`src/rtl/cut_vector_sequencer.sv`:
```
// Stores PODEM vectors for a full-adder CUT, applies them in order and counts response mismatches.
// Optional MISR signature of the captured responses is enabled with the CUT_MISR_EN macro.
module cut_vector_sequencer #(
    parameter int DEPTH      = 16,
    parameter int SETTLE_CYC = 1
) (
    input  logic                           clk,
    input  logic                           rst,
    input  logic                           load_valid,
    output logic                           load_ready,
    input  logic [4:0]                     load_vec,
    input  logic                           start,
    input  logic                           clear,
    output logic                           busy,
    output logic                           done,
    output logic                           cut_a,
    output logic                           cut_b,
    output logic                           cut_cin,
    input  logic                           cut_sum,
    input  logic                           cut_cout,
    output logic [$clog2(DEPTH+1)-1:0]     vec_count,
    output logic [$clog2(DEPTH+1)-1:0]     fail_count,
    output logic                           first_fail_vld,
`ifdef CUT_MISR_EN
    output logic [$clog2(DEPTH)-1:0]       first_fail_idx,
    output logic [7:0]                     signature
`else
    output logic [$clog2(DEPTH)-1:0]       first_fail_idx
`endif
);
    localparam int CW = $clog2(DEPTH + 1);
    localparam int IW = $clog2(DEPTH);
    localparam int SW = $clog2(SETTLE_CYC + 1);

    typedef enum logic [1:0] {S_IDLE, S_SETTLE, S_CAPTURE, S_DONE} state_t;

    state_t         state_q, state_d;
    logic [4:0]     mem [DEPTH];
    logic [CW-1:0]  vec_count_q, vec_count_d;
    logic [CW-1:0]  fail_q, fail_d;
    logic           ffv_q, ffv_d;
    logic [IW-1:0]  ffi_q, ffi_d;
    logic [IW-1:0]  idx_q, idx_d;
    logic [SW-1:0]  cnt_q, cnt_d;
    logic [2:0]     cut_q, cut_d;
    logic [1:0]     exp_q, exp_d;
`ifdef CUT_MISR_EN
    logic [7:0]     sig_q, sig_d;
`endif
    logic           wr_en;
    logic [IW-1:0]  rd_addr;
    logic [4:0]     rd_vec;
    logic           mismatch;

    // Next vector to drive: entry 0 on start, idx+1 when leaving CAPTURE.
    assign rd_addr  = (state_q == S_CAPTURE) ? idx_q + IW'(1) : '0;
    assign rd_vec   = mem[rd_addr];
    assign mismatch = ({cut_cout, cut_sum} != exp_q);

    always_comb begin
        state_d     = state_q;
        vec_count_d = vec_count_q;
        fail_d      = fail_q;
        ffv_d       = ffv_q;
        ffi_d       = ffi_q;
        idx_d       = idx_q;
        cnt_d       = cnt_q;
        cut_d       = cut_q;
        exp_d       = exp_q;
`ifdef CUT_MISR_EN
        sig_d       = sig_q;
`endif
        load_ready  = (state_q == S_IDLE) && (vec_count_q < CW'(DEPTH));
        wr_en       = 1'b0;
        case (state_q)
            S_IDLE, S_DONE: begin
                if (clear) begin
                    state_d     = S_IDLE;
                    vec_count_d = '0;
                    fail_d      = '0;
                    ffv_d       = 1'b0;
                    ffi_d       = '0;
                    idx_d       = '0;
`ifdef CUT_MISR_EN
                    sig_d       = 8'h00;
`endif
                end else if (load_valid && load_ready) begin
                    wr_en       = 1'b1;
                    vec_count_d = vec_count_q + CW'(1);
                end else if (start) begin
                    fail_d = '0;
                    ffv_d  = 1'b0;
                    ffi_d  = '0;
                    idx_d  = '0;
`ifdef CUT_MISR_EN
                    sig_d  = 8'h00;
`endif
                    if (vec_count_q == '0) begin
                        state_d = S_DONE;
                    end else begin
                        cut_d   = rd_vec[2:0];
                        exp_d   = rd_vec[4:3];
                        cnt_d   = SW'(SETTLE_CYC);
                        state_d = S_SETTLE;
                    end
                end
            end
            S_SETTLE: begin
                cnt_d = cnt_q - SW'(1);
                if (cnt_q == SW'(1)) begin
                    state_d = S_CAPTURE;
                end
            end
            S_CAPTURE: begin
                if (mismatch) begin
                    fail_d = fail_q + CW'(1);
                    if (!ffv_q) begin
                        ffv_d = 1'b1;
                        ffi_d = idx_q;
                    end
                end
`ifdef CUT_MISR_EN
                sig_d = {sig_q[6:0], 1'b0} ^ (sig_q[7] ? 8'h1D : 8'h00) ^ {6'b0, cut_cout, cut_sum};
`endif
                if (CW'(idx_q) == vec_count_q - CW'(1)) begin
                    state_d = S_DONE;
                end else begin
                    idx_d   = idx_q + IW'(1);
                    cut_d   = rd_vec[2:0];
                    exp_d   = rd_vec[4:3];
                    cnt_d   = SW'(SETTLE_CYC);
                    state_d = S_SETTLE;
                end
            end
            default: state_d = S_IDLE;
        endcase
    end

    always_ff @(posedge clk) begin
        if (rst) begin
            state_q     <= S_IDLE;
            vec_count_q <= '0;
            fail_q      <= '0;
            ffv_q       <= 1'b0;
            ffi_q       <= '0;
            idx_q       <= '0;
            cnt_q       <= '0;
            cut_q       <= '0;
            exp_q       <= '0;
`ifdef CUT_MISR_EN
            sig_q       <= 8'h00;
`endif
        end else begin
            state_q     <= state_d;
            vec_count_q <= vec_count_d;
            fail_q      <= fail_d;
            ffv_q       <= ffv_d;
            ffi_q       <= ffi_d;
            idx_q       <= idx_d;
            cnt_q       <= cnt_d;
            cut_q       <= cut_d;
            exp_q       <= exp_d;
`ifdef CUT_MISR_EN
            sig_q       <= sig_d;
`endif
        end
    end

    // Vector store has no reset; vec_count alone defines which entries are valid.
    always_ff @(posedge clk) begin
        if (wr_en) begin
            mem[vec_count_q[IW-1:0]] <= load_vec;
        end
    end

    assign busy           = (state_q == S_SETTLE) || (state_q == S_CAPTURE);
    assign done           = (state_q == S_DONE);
    assign cut_a          = cut_q[0];
    assign cut_b          = cut_q[1];
    assign cut_cin        = cut_q[2];
    assign vec_count      = vec_count_q;
    assign fail_count     = fail_q;
    assign first_fail_vld = ffv_q;
    assign first_fail_idx = ffi_q;
`ifdef CUT_MISR_EN
    assign signature      = sig_q;
`endif

endmodule

```
`config.mk`:
```
export PLATFORM = ihp-sg13g2
export DESIGN_NAME = cut_vector_sequencer
export DESIGN_NICKNAME = d
export VERILOG_FILES = /design/src/rtl/cut_vector_sequencer.sv
export SDC_FILE = /design/constraint.sdc
export NUM_CORES = 1
export LEC_CHECK = 0
export ABC_AREA = 1
export ABC_CLOCK_PERIOD_IN_PS = 1100
export CAP_MARGIN = 5
export CORE_MARGIN = 25
export CORE_UTILIZATION = 45
export CTS_CLUSTER_DIAMETER = 80
export DETAILED_ROUTE_END_ITERATION = 10
export DONT_BUFFER_PORTS = 1
export GPL_ROUTABILITY_DRIVEN = 0
export GPL_TIMING_DRIVEN = 0
export PLACE_DENSITY_LB_ADDON = 0.05
export SETUP_SLACK_MARGIN = 0.5
export SLEW_MARGIN = 20
export SYNTH_ARGS = -nofsm -noshare
export SYNTH_HDL_FRONTEND = slang
export SYNTH_SLANG_ARGS = --single-unit
```
`constraint.sdc`:
```
create_clock -name clk -period 1.1 [get_ports clk]
set_input_delay 0.11 -clock clk [delete_from_list [all_inputs] [get_ports clk]]
set_output_delay 0.11 -clock clk [all_outputs]
set_load 0.02 [all_outputs]
```
==> results of run 1 <==
## cell families after synthesis
kind of cell	count (synthesis)	synth area share, %
AO/OA/AOI/OAI	119	10.5
XOR/XNOR	7	0.981
buffers and inverters	92	7.25
flip-flops	107	50.6
other	1	0.0701
AND/OR/NAND/NOR	388	30.6
## per-stage QoR
step,setup TNS (ns),power [mW],hold slack [ns],setup WS [ns],cell area (um^2)
3_5_place_dp,-44.13,8.88,0.279,-0.911,11700
6_report,-29.28,13.2,0.0236,-0.403,14600
5_1_grt,-38.92,13.8,0.0137,-0.466,14600
2_1_floorplan,-4.28,8.08,0.263,-0.0953,11400
4_1_cts,-28.37,12.9,0.00721,-0.365,14100
3_3_place_gp,-30.17,8.72,0.276,-0.499,11400
## where the power goes
part / switching (mW) / internal, mW
registers: 0.270 / 5.92
logic: 2.07 / 1.66
clock network: 1.13 / 2.19
## sequential cells by signal, summed over array words and instances, names as in the netlist
signal / cells
state_q: 2
mem: 80
cnt_q: 1
first_fail_idx: 4
cut_q: 3
exp_q: 2
fail_count: 5
first_fail_vld: 1
vec_count: 5
idx_q: 4
## metal layers
metal   vias up  routed length [um]
Metal5        -                 100
Metal4        7                1170
Metal3      140               10100
Metal2     2401               12300
Metal1     2749                   -
## tightest hold or removal path, cell delays in order
cell	delay, ns
sg13g2_o21ai_1	0.05
sg13g2_o21ai_1	0.09
sg13g2_a21oi_1	0.03
## what timing repair did
item,CTS,global route
gates resized for setup,189,62
setup endpoints to repair,128,128
setup buffers,52,21
pin swaps,37,33
## placed cells by master (no fill, tap or decap)
cell type        count
sg13g2_a21oi_1       7
sg13g2_a21oi_2      11
sg13g2_a22oi_1       3
sg13g2_buf_1        50
sg13g2_buf_16       33
sg13g2_buf_2        25
sg13g2_buf_4        12
sg13g2_buf_8        51
sg13g2_dfrbpq_1     88
sg13g2_dfrbpq_2     19
sg13g2_inv_1        40
sg13g2_inv_2         8
sg13g2_inv_4         5
sg13g2_inv_8         1
sg13g2_nand2_1     147
sg13g2_nand2_2      62
sg13g2_nand2b_1     27
sg13g2_nand3_1      51
sg13g2_nand3b_1      5
sg13g2_nor2_1       38
sg13g2_nor2_2       18
sg13g2_nor2b_1      16
sg13g2_nor2b_2       5
sg13g2_nor3_1        6
sg13g2_nor3_2       11
sg13g2_nor4_2        2
sg13g2_o21ai_1      98
sg13g2_tiehi       107
sg13g2_xnor2_1       5
sg13g2_xor2_1        2
## layout make-up
class                   count  area share (%)
plain buffers              43            5.16
flip-flops and latches    107            36.2
multi-input cells         514            32.4
clock inverters             5           0.187
clock buffers              17            5.14
repair buffers            111            13.5
tie cells                 107            5.33
inverters                  49            2.20
## worst paths after layout
path	from	to	slack (ns)	depth (start not counted)
max	state_q[1]	cut_q[1]	-0.40	17
min reg2reg	mem[6][4]	mem[6][4]	0.29	2
max reg2reg	state_q[1]	cut_q[1]	-0.40	17
min	clear	state_q[0]	0.02	3
==> impl_metrics.py, run 1 <==
metrics = {
    "status": {
        "outcome": "complete, but fails checks",
        "failed_checks": "max-fanout violations, negative setup slack",
    },
    "placement": {
        "hpwl_um": 17100,
        "dpl.cell_count": 858,
        "io_buffer_count": 0,
    },
    "floorplanning": {
        "coreArea_mm2": 0.0223,
        "die_area_mm2": 0.0407,
        "die_h_um": 202,
        "number_of_core_rows": 39,
        "die-width_um": 202,
        "start_util_pct": 46.5,
        "io-pin-count": 33,
        "floorplan.tapcells": 0,
    },
    "grt": {
        "number_of_global_route_vias_before_repair": 5167,
        "grt_util_metal3_pct": 12.2,
        "grt_max_degree": 17,
        "metal4_usage_pct": 0.529,
        "overall_fraction_of_global_route_tracks_in_use_pct": 7.59,
        "grt_first_pass_wirelength_um": 35200,
        "grt_antenna_before_repair": 0,
        "grt_overflow": 0,
        "gr-usage-metal2_pct": 18.4,
        "grt.busiest_layer": "Metal2",
    },
    "route": {
        "drtIter0Drc": 296,
        "route.antenna.remaining_nets": 0,
        "detailroute.via_count": 5297,
        "avgViaCountPerCell": 5.56,
        "drt-wirelength-per-cell_um": 24.9,
        "post-route-drc-count": 0,
        "route.final.wire_length_um": 23700,
        "firstDrtPassIters": 5,
    },
    "timing": {
        "worst_max_slew_margin_expressed_relative_to_the_limit_pct": 88.2,
        "slew_violations": 0,
        "worst_clock_skew_on_the_final_layout_ns": 0.00245,
        "rsz0062_at_grt": "true",
        "setup_viol_count_final": 107,
        "number_of_max_fanout_violations_in_the_final_report": 1,
        "finalCritPeriodShare_pct": 137,
        "worst-slew-pin-transition_ns": 0.296,
        "hold_viol": 0,
        "max_freq_mhz": 665,
        "setup_ws_ns": -0.403,
        "finalWorstPathRequiredPeriod_ns": 1.50,
    },
    "power": {
        "total_leakage_power_nw": 596,
        "power_density_mw_per_mm2": 908,
        "vdd.ir_drop.worst_mv": 24.3,
    },
    "final_layout": {
        "final_net_count": 962,
        "sequential_cell_area_mm2": 0.00528,
        "layoutNonFillerInstCount": 953,
        "final_layout_size_suffix_gt1_share_pct": 27.6,
        "area_delta_synth_final_pct": 40.8,
        "post_route_utilization_pct": 65.4,
        "area_used_by_multi_input_combinational_logic_mm2": 0.00472,
        "layout.filler_cells": 1099,
        "antenna_cells": 0,
    },
    "yosys": {
        "top_cell_type_s_share_of_synthesized_area_pct": 50.6,
        "average_cell_area_after_synthesis_um2": 14.5,
        "yosys.cell_count.top_type": "sg13g2_nand2_1",
        "ys_seq_area_share_pct": 50.6,
        "syn_area_mm2": 0.0104,
        "synthesis.instances": 714,
        "synth_top_area_cell": "sg13g2_dfrbpq_1",
        "synthTopCellsByArea": "sg13g2_dfrbpq_1 (51%), sg13g2_nand2_1 (14%), sg13g2_o21ai_1 (8.6%)",
        "yosysWarningCount": 1,
        "post_synth_top_flop": "sg13g2_dfrbpq_1",
        "synthDistinctLibCells": 28,
        "synth_commonest_cells": "sg13g2_nand2_1 (199), sg13g2_dfrbpq_1 (107), sg13g2_o21ai_1 (98)",
        "register_bit_total_from_synthesis": 107,
    },
    "cts": {
        "clock_pin_slew_reported_for_the_worst_setup_and_hold_paths_after_clock_tree_synthesis_ns": 0.03,
        "h-tree-depth": 4,
        "cell_chosen_for_the_clock_root": "sg13g2_buf_8",
        "ctsHoldBuffers": 0,
        "worst_skew_pair_later_pin_latency_ns": 0.30,
        "cts_sink_count": 107,
        "tritoncts_clock_tree": "built",
        "clockBufferDepth": 2,
        "numCtsBuffers": 17,
    },
    "setup_path": {
        "worst-setup-path-type": "reg -> reg",
        "worstPathMaxFanout": 5,
        "critical_path.n_buffers_inverters": 9,
        "critical_path_required_ns": 1.28,
        "critPathSlowestCell": "sg13g2_dfrbpq_2",
        "cell_by_cell_trace_of_the_critical_path": "buf_8, nand2_2, a21oi_2, buf_1, buf_1, buf_1, buf_1, buf_1, buf_1, buf_1, buf_2, nand3b_1, nand3_1, nand3_1, nor2b_2, nor2_2, nor2_1",
        "timing.critical_path.from_type": "flop",
        "critical_path_arrival_ns": 1.69,
        "crit_path_max_incr_delay_ns": 0.19,
        "cp-end-kind": "flop",
        "cp_top_family": "buffers and inverters",
        "cpMostUsedCell": "sg13g2_buf_1",
    },
    "flow_run": {
        "drv.max_cap_violation_count": 0,
    },
    "hold_path": {
        "timing.hold.worst.class": "in -> reg",
    },
}
Note: power is estimated with default switching activity, not from simulation.
==> run 2, diff against run 1 <==
--- a/config.mk
+++ b/config.mk
@@ -9,12 +9,13 @@
 export ABC_CLOCK_PERIOD_IN_PS = 1100
 export CAP_MARGIN = 5
 export CORE_MARGIN = 25
-export CORE_UTILIZATION = 45
+export CORE_UTILIZATION = 56
 export CTS_CLUSTER_DIAMETER = 80
 export DETAILED_ROUTE_END_ITERATION = 10
 export DONT_BUFFER_PORTS = 1
 export GPL_ROUTABILITY_DRIVEN = 0
 export GPL_TIMING_DRIVEN = 0
+export MAX_ROUTING_LAYER = Metal4
 export PLACE_DENSITY_LB_ADDON = 0.05
 export SETUP_SLACK_MARGIN = 0.5
 export SLEW_MARGIN = 20
==> impl_metrics.py, run 2 (synthesized netlist as in run 1, its figures left out) <==
metrics = {
    "placement": {
        "io_buffer_count": 0,
        "place_ws_ns": -0.984,
        "hpwl_um": 16400,
        "detailed_place.area_mm2": 0.0117,
    },
    "final_layout": {
        "largest_register_ffs": 80,
        "area_delta_synth_final_pct": 40.1,
        "final_layout_size_suffix_gt1_share_pct": 27.5,
        "final_net_count": 969,
        "mostFrequentLayoutCells": "sg13g2_nand2_1 (148), sg13g2_tiehi (107), sg13g2_o21ai_1 (98), sg13g2_dfrbpq_1 (86)",
        "antenna_cells": 0,
        "final_common_cell": "sg13g2_nand2_1",
        "layout.filler_cells": 648,
        "postLayoutCellArea_mm2": 0.0145,
    },
    "setup_path": {
        "crit_path_max_incr_delay_ns": 0.23,
        "critical_path.n_buffers_inverters": 4,
        "r2r_cells": 11,
        "critical_path_arrival_ns": 1.76,
        "worst-setup-path-type": "reg -> reg",
        "worstPathMaxFanout": 8,
        "cp-end-kind": "flop",
        "worstSetupPathDepth": 11,
        "timing.critical_path.from_type": "flop",
        "worstReg2RegEnd": "mem[4][3]",
        "cp-endpoint": "mem[4][3]",
        "critical_path_required_ns": 1.30,
        "start_of_the_worst_register_to_register_path": "state_q[1]",
        "r2r_setup_slack_ns": -0.45,
        "critPathSlowestCell": "sg13g2_nor3_2",
        "cp_top_family": "simple AND/OR/NAND/NOR gates",
        "crit_path_start": "state_q[1]",
        "cell_by_cell_trace_of_the_critical_path": "buf_8, nor3_2, nand2_2, nor2_2, inv_2, nor2b_2, nand2_2, buf_8, buf_16, nand2_1, o21ai_1",
    },
    "timing": {
        "worst_clock_skew_on_the_final_layout_ns": 0.00662,
        "rsz0062_at_grt": "true",
        "slew_violations": 0,
        "number_of_max_fanout_violations_in_the_final_report": 1,
        "hold_viol": 0,
        "hold_slack_ns": 0.000596,
        "setup_viol_count_final": 107,
        "max_freq_mhz": 643,
        "worst_max_slew_margin_expressed_relative_to_the_limit_pct": 86.3,
        "finalCritPeriodShare_pct": 141,
        "finalWorstPathRequiredPeriod_ns": 1.55,
        "worst-slew-pin-transition_ns": 0.343,
        "setup_ws_ns": -0.454,
    },
    "floorplanning": {
        "io-pin-count": 33,
        "number_of_core_rows": 35,
        "start_util_pct": 57.8,
        "coreArea_mm2": 0.0179,
        "die_area_mm2": 0.0346,
        "floorplan.tapcells": 0,
        "die-width_um": 186,
        "die_h_um": 186,
    },
    "power": {
        "sw_frac_of_total_pct": 27.8,
        "clockPowerShare_pct": 17.8,
        "power.share.sequential_pct": 49.8,
        "share_comb_of_total_power_pct": 32.3,
        "total_switching_power_mw": 3.46,
        "vdd.ir_drop.worst_mv": 13.2,
        "total_leakage_power_nw": 344,
        "p_int_mw": 8.97,
        "power_density_mw_per_mm2": 857,
        "power.total_mw": 12.4,
    },
    "cts": {
        "clockBufferDepth": 2,
        "cell_chosen_for_the_clock_root": "sg13g2_buf_4",
        "tritoncts_clock_tree": "built",
        "numCtsBuffers": 17,
        "ctsHoldBuffers": 2,
        "h-tree-depth": 4,
        "worst_skew_pair_later_pin_latency_ns": 0.34,
        "clock_pin_slew_reported_for_the_worst_setup_and_hold_paths_after_clock_tree_synthesis_ns": 0.04,
        "cts_sink_count": 107,
    },
    "route": {
        "avgViaCountPerCell": 5.92,
        "maxUsedRoutingLayer": "Metal4",
        "route.antenna.remaining_nets": 0,
        "metal3RoutedLength_um": 9830,
        "route.final.wire_length_um": 25800,
        "metal4_length_um": 2530,
        "metal2Wirelength_um": 13400,
        "firstDrtPassIters": 5,
        "detailroute.via_count": 5743,
        "drtIter0Drc": 565,
        "drt-wirelength-per-cell_um": 26.6,
        "post-route-drc-count": 0,
    },
    "grt": {
        "number_of_global_route_vias_before_repair": 5340,
        "grt_max_degree": 17,
        "overall_fraction_of_global_route_tracks_in_use_pct": 12.7,
        "grt_first_pass_wirelength_um": 36000,
        "grt_antenna_before_repair": 0,
        "grt_overflow": 0,
    },
    "hold_path": {
        "whs_path_depth": 3,
        "timing.hold.worst.class": "in -> reg",
    },
    "status": {
        "outcome": "complete, but fails checks",
        "failed_checks": "max-fanout violations, negative setup slack",
    },
    "flow_run": {
        "drv.max_cap_violation_count": 0,
    },
}
## run 2: area by class of cell
class / instances / area [um^2] / area share, %
flip-flops and latches: 107 / 5280 / 36.4
inverters: 49 / 323 / 2.23
plain buffers: 43 / 755 / 5.20
clock inverters: 5 / 27.2 / 0.188
multi-input cells: 514 / 4740 / 32.6
tie cells: 107 / 777 / 5.35
clock buffers: 27 / 464 / 3.20
repair buffers: 118 / 2150 / 14.8
## run 2: worst min-delay path by stage
stage / startpoint / endpoint / slack [ns]
2_1_floorplan: clear / vec_count[0] / 0.26
3_3_place_gp: mem[6][0] / mem[6][0] / 0.28
3_5_place_dp: mem[1][3] / mem[1][3] / 0.28
4_1_cts: clear / vec_count[4] / -0.03
5_1_grt: clear / vec_count[4] / -0.01
6_report: clear / vec_count[4] / 0.0006
## run 2: stage by stage
step / utilization [%] / cells / TNS [ns]
finish: 81.0 / 970 / -40.38
global route: 81.0 / 970 / -50.02
CTS: 75.2 / 946 / -32.57
detailed placement: 65.1 / 858 / -42.35
global placement: 63.5 / 820 / -26.25
floorplan: - / 820 / -4.28
## run 2: timing repair
item | CTS | global route
pin swaps | 38 | 47
endpoints found under the setup margin | 128 | 128
setup buffers | 54 | 24
hold endpoints to repair | 9 | 1
resized for setup | 154 | 114
## run 2: tightest hold or removal path, delay by kind of cell
kind / cells / cell delay, ns
AOI/OAI and AO/OA: 1 / 0.04
and+or+nand+nor: 2 / 0.14
## run 2: metal layers
| metal | vias up | GRT usage (%) |
|---|---|---|
| Metal1 | 2778 | - |
| Metal2 | 2628 | 24.3 |
| Metal3 | 337 | 13.0 |
| Metal4 | 0 | 0.774 |
| Metal5 | - | - |
## run 2: power by group through the flow
| stage | combinational (mW) | clock (mW) | sequential (mW) |
|---|---|---|---|
| floorplan | 1.95 | 0 | 6.13 |
| global placement | 2.46 | 0 | 6.20 |
| detailed placement | 2.62 | 0 | 6.21 |
| CTS | 3.16 | 2.25 | 6.18 |
| global route | 4.30 | 2.39 | 6.23 |
| finish | 4.02 | 2.21 | 6.19 |
==> run 3, diff against run 2 <==
--- a/config.mk
+++ b/config.mk
@@ -14,7 +14,6 @@
 export DETAILED_ROUTE_END_ITERATION = 10
 export DONT_BUFFER_PORTS = 1
 export GPL_ROUTABILITY_DRIVEN = 0
-export GPL_TIMING_DRIVEN = 0
 export MAX_ROUTING_LAYER = Metal4
 export PLACE_DENSITY_LB_ADDON = 0.05
 export SETUP_SLACK_MARGIN = 0.5
==> impl_metrics.py, run 3 (synthesized netlist as in run 1, its figures left out) <==
metrics = {
    "route": {
        "avgViaCountPerCell": 5.57,
        "metal2Wirelength_um": 12100,
        "route.antenna.remaining_nets": 0,
        "metal3RoutedLength_um": 9520,
        "post-route-drc-count": 0,
        "drt-wirelength-per-cell_um": 22.8,
        "route.final.wire_length_um": 22900,
        "firstDrtPassIters": 5,
        "metal4_length_um": 1280,
        "drtIter0Drc": 336,
        "detailroute.via_count": 5602,
    },
    "setup_path": {
        "cp-end-kind": "flop",
        "cp_top_family": "simple AND/OR/NAND/NOR gates",
        "critical_path_required_ns": 1.32,
        "start_of_the_worst_register_to_register_path": "vec_count[1]",
        "critPathSlowestCell": "sg13g2_dfrbpq_2",
        "cell_by_cell_trace_of_the_critical_path": "nor2_2, xnor2_1, xnor2_1, nor2_2, nand2_2, nand3_1, buf_8, nand2b_1, nand2_1, nor2_1",
        "r2r_setup_slack_ns": -0.25,
        "critical_path_arrival_ns": 1.57,
        "worstPathMaxFanout": 8,
        "worstReg2RegEnd": "cut_q[1]",
        "critical_path.n_buffers_inverters": 1,
        "r2r_cells": 10,
        "crit_path_max_incr_delay_ns": 0.21,
        "worst-setup-path-type": "reg -> reg",
        "timing.critical_path.from_type": "flop",
    },
    "cts": {
        "worst_skew_pair_later_pin_latency_ns": 0.34,
        "cell_chosen_for_the_clock_root": "sg13g2_buf_4",
        "clockBufferDepth": 2,
        "clock_pin_slew_reported_for_the_worst_setup_and_hold_paths_after_clock_tree_synthesis_ns": 0.04,
        "numCtsBuffers": 17,
        "tritoncts_clock_tree": "built",
        "cts_sink_count": 107,
        "h-tree-depth": 4,
    },
    "timing": {
        "finalWorstPathRequiredPeriod_ns": 1.35,
        "setup_ws_ns": -0.248,
        "setup_viol_count_final": 108,
        "worst_max_slew_margin_expressed_relative_to_the_limit_pct": 90.2,
        "number_of_max_fanout_violations_in_the_final_report": 1,
        "finalCritPeriodShare_pct": 123,
        "worst-slew-pin-transition_ns": 0.245,
        "rsz0062_at_grt": "true",
        "totalNegativeSetupSlack_ns": -18.59,
        "slew_violations": 0,
        "worst_clock_skew_on_the_final_layout_ns": 0.00390,
        "max_freq_mhz": 742,
        "hold_viol": 0,
    },
    "final_layout": {
        "final_net_count": 1004,
        "area_delta_synth_final_pct": 33.7,
        "final_layout_size_suffix_gt1_share_pct": 22.4,
        "largest_register_ffs": 80,
        "mostFrequentLayoutCells": "sg13g2_nand2_1 (170), sg13g2_buf_1 (109), sg13g2_tiehi (107), sg13g2_o21ai_1 (98), sg13g2_dfrbpq_1 (86)",
        "final_common_cell": "sg13g2_nand2_1",
        "antenna_cells": 0,
    },
    "power": {
        "power_density_mw_per_mm2": 878,
        "share_comb_of_total_power_pct": 31.1,
        "p_int_mw": 8.90,
        "power.total_mw": 12.2,
        "power.share.sequential_pct": 50.9,
        "sw_frac_of_total_pct": 26.8,
        "clockPowerShare_pct": 18.0,
        "total_switching_power_mw": 3.26,
        "total_leakage_power_nw": 350,
        "vdd.ir_drop.worst_mv": 24.3,
    },
    "floorplanning": {
        "floorplan.tapcells": 0,
        "die_h_um": 186,
        "io-pin-count": 33,
        "start_util_pct": 57.8,
        "coreArea_mm2": 0.0179,
        "die_area_mm2": 0.0346,
        "number_of_core_rows": 35,
        "die-width_um": 186,
    },
    "status": {
        "failed_checks": "max-fanout violations, negative setup slack",
        "outcome": "complete, but fails checks",
    },
    "grt": {
        "number_of_global_route_vias_before_repair": 5498,
        "grt_first_pass_wirelength_um": 35100,
        "grt_max_degree": 17,
        "grt_util_metal3_pct": 13.2,
        "grt_antenna_before_repair": 0,
        "gr-usage-metal2_pct": 23.1,
        "metal4_usage_pct": 0.223,
        "grt.busiest_layer": "Metal2",
        "grt_overflow": 0,
        "overall_fraction_of_global_route_tracks_in_use_pct": 12.2,
    },
    "flow_run": {
        "drv.max_cap_violation_count": 0,
    },
    "hold_path": {
        "whs_path_depth": 2,
        "min_delay_worst_endpoint": "mem[15][1]",
        "timing.hold.worst.class": "in -> reg",
        "min_from": "load_vec[1]",
    },
    "placement": {
        "io_buffer_count": 0,
        "hpwl_um": 16300,
    },
}
==> run 3: final cells by class <==
class                           instances  area, um^2
Clock buffer                           27         464
Timing Repair Buffer                  196        2360
Sequential cell                       107        5280
Fill cell                             777        4060
Multi-Input combinational cell        514        4630
Tie cell                              107         777
Inverter                               49         314
Clock inverter                          5        27.2
==> run 3: how the worst max path moves through the flow <==
stage / start / end / slack (ns) / depth (start not counted)
2_1_floorplan: vec_count[0] / cut_q[1] / -0.1 / 11
3_3_place_gp: state_q[1] / exp_q[0] / -0.22 / 11
3_5_place_dp: state_q[1] / exp_q[0] / -0.29 / 11
4_1_cts: state_q[1] / mem[5][1] / -0.18 / 10
5_1_grt: vec_count[1] / cut_q[0] / -0.36 / 10
6_report: vec_count[1] / cut_q[1] / -0.25 / 10
==> run 3: layer usage <==
layer,part of all wire (%),vias to the layer above
Metal5,0,-
Metal2,53,2544
Metal4,5.6,0
Metal1,-,2839
Metal3,42,219
==> run 3: power by group through the flow <==
| stage | sequential, mW | clock, mW | combinational [mW] |
|---|---|---|---|
| floorplan | 6.13 | 0 | 1.95 |
| global placement | 6.21 | 0 | 2.80 |
| detailed placement | 6.22 | 0 | 2.86 |
| CTS | 6.19 | 2.25 | 3.39 |
| global route | 6.22 | 2.39 | 4.09 |
| finish | 6.19 | 2.19 | 3.77 |
==> run 3: stage by stage <==
step / std cells / cell area, um^2 / utilization [%] / worst slack [ns] / hold slack [ns]
2_1_floorplan: 820 / 11400 / - / -0.0953 / 0.263
5_1_grt: 1005 / 13800 / 77.3 / -0.355 / 0.0344
3_5_place_dp: 915 / 12100 / 67.8 / -0.292 / 0.173
4_1_cts: 981 / 13500 / 75.1 / -0.180 / 0.0329
3_3_place_gp: 915 / 12100 / 67.8 / -0.223 / 0.171
6_report: 1005 / 13800 / 77.3 / -0.248 / 0.0612
==> run 3: what timing repair did <==
action,in CTS,in global routing
endpoints found under the setup margin,128,128
setup buffers,27,21
endpoints found under the hold margin,26,0
hold buffers,7,0
pin swaps,32,37
resized for setup,94,45
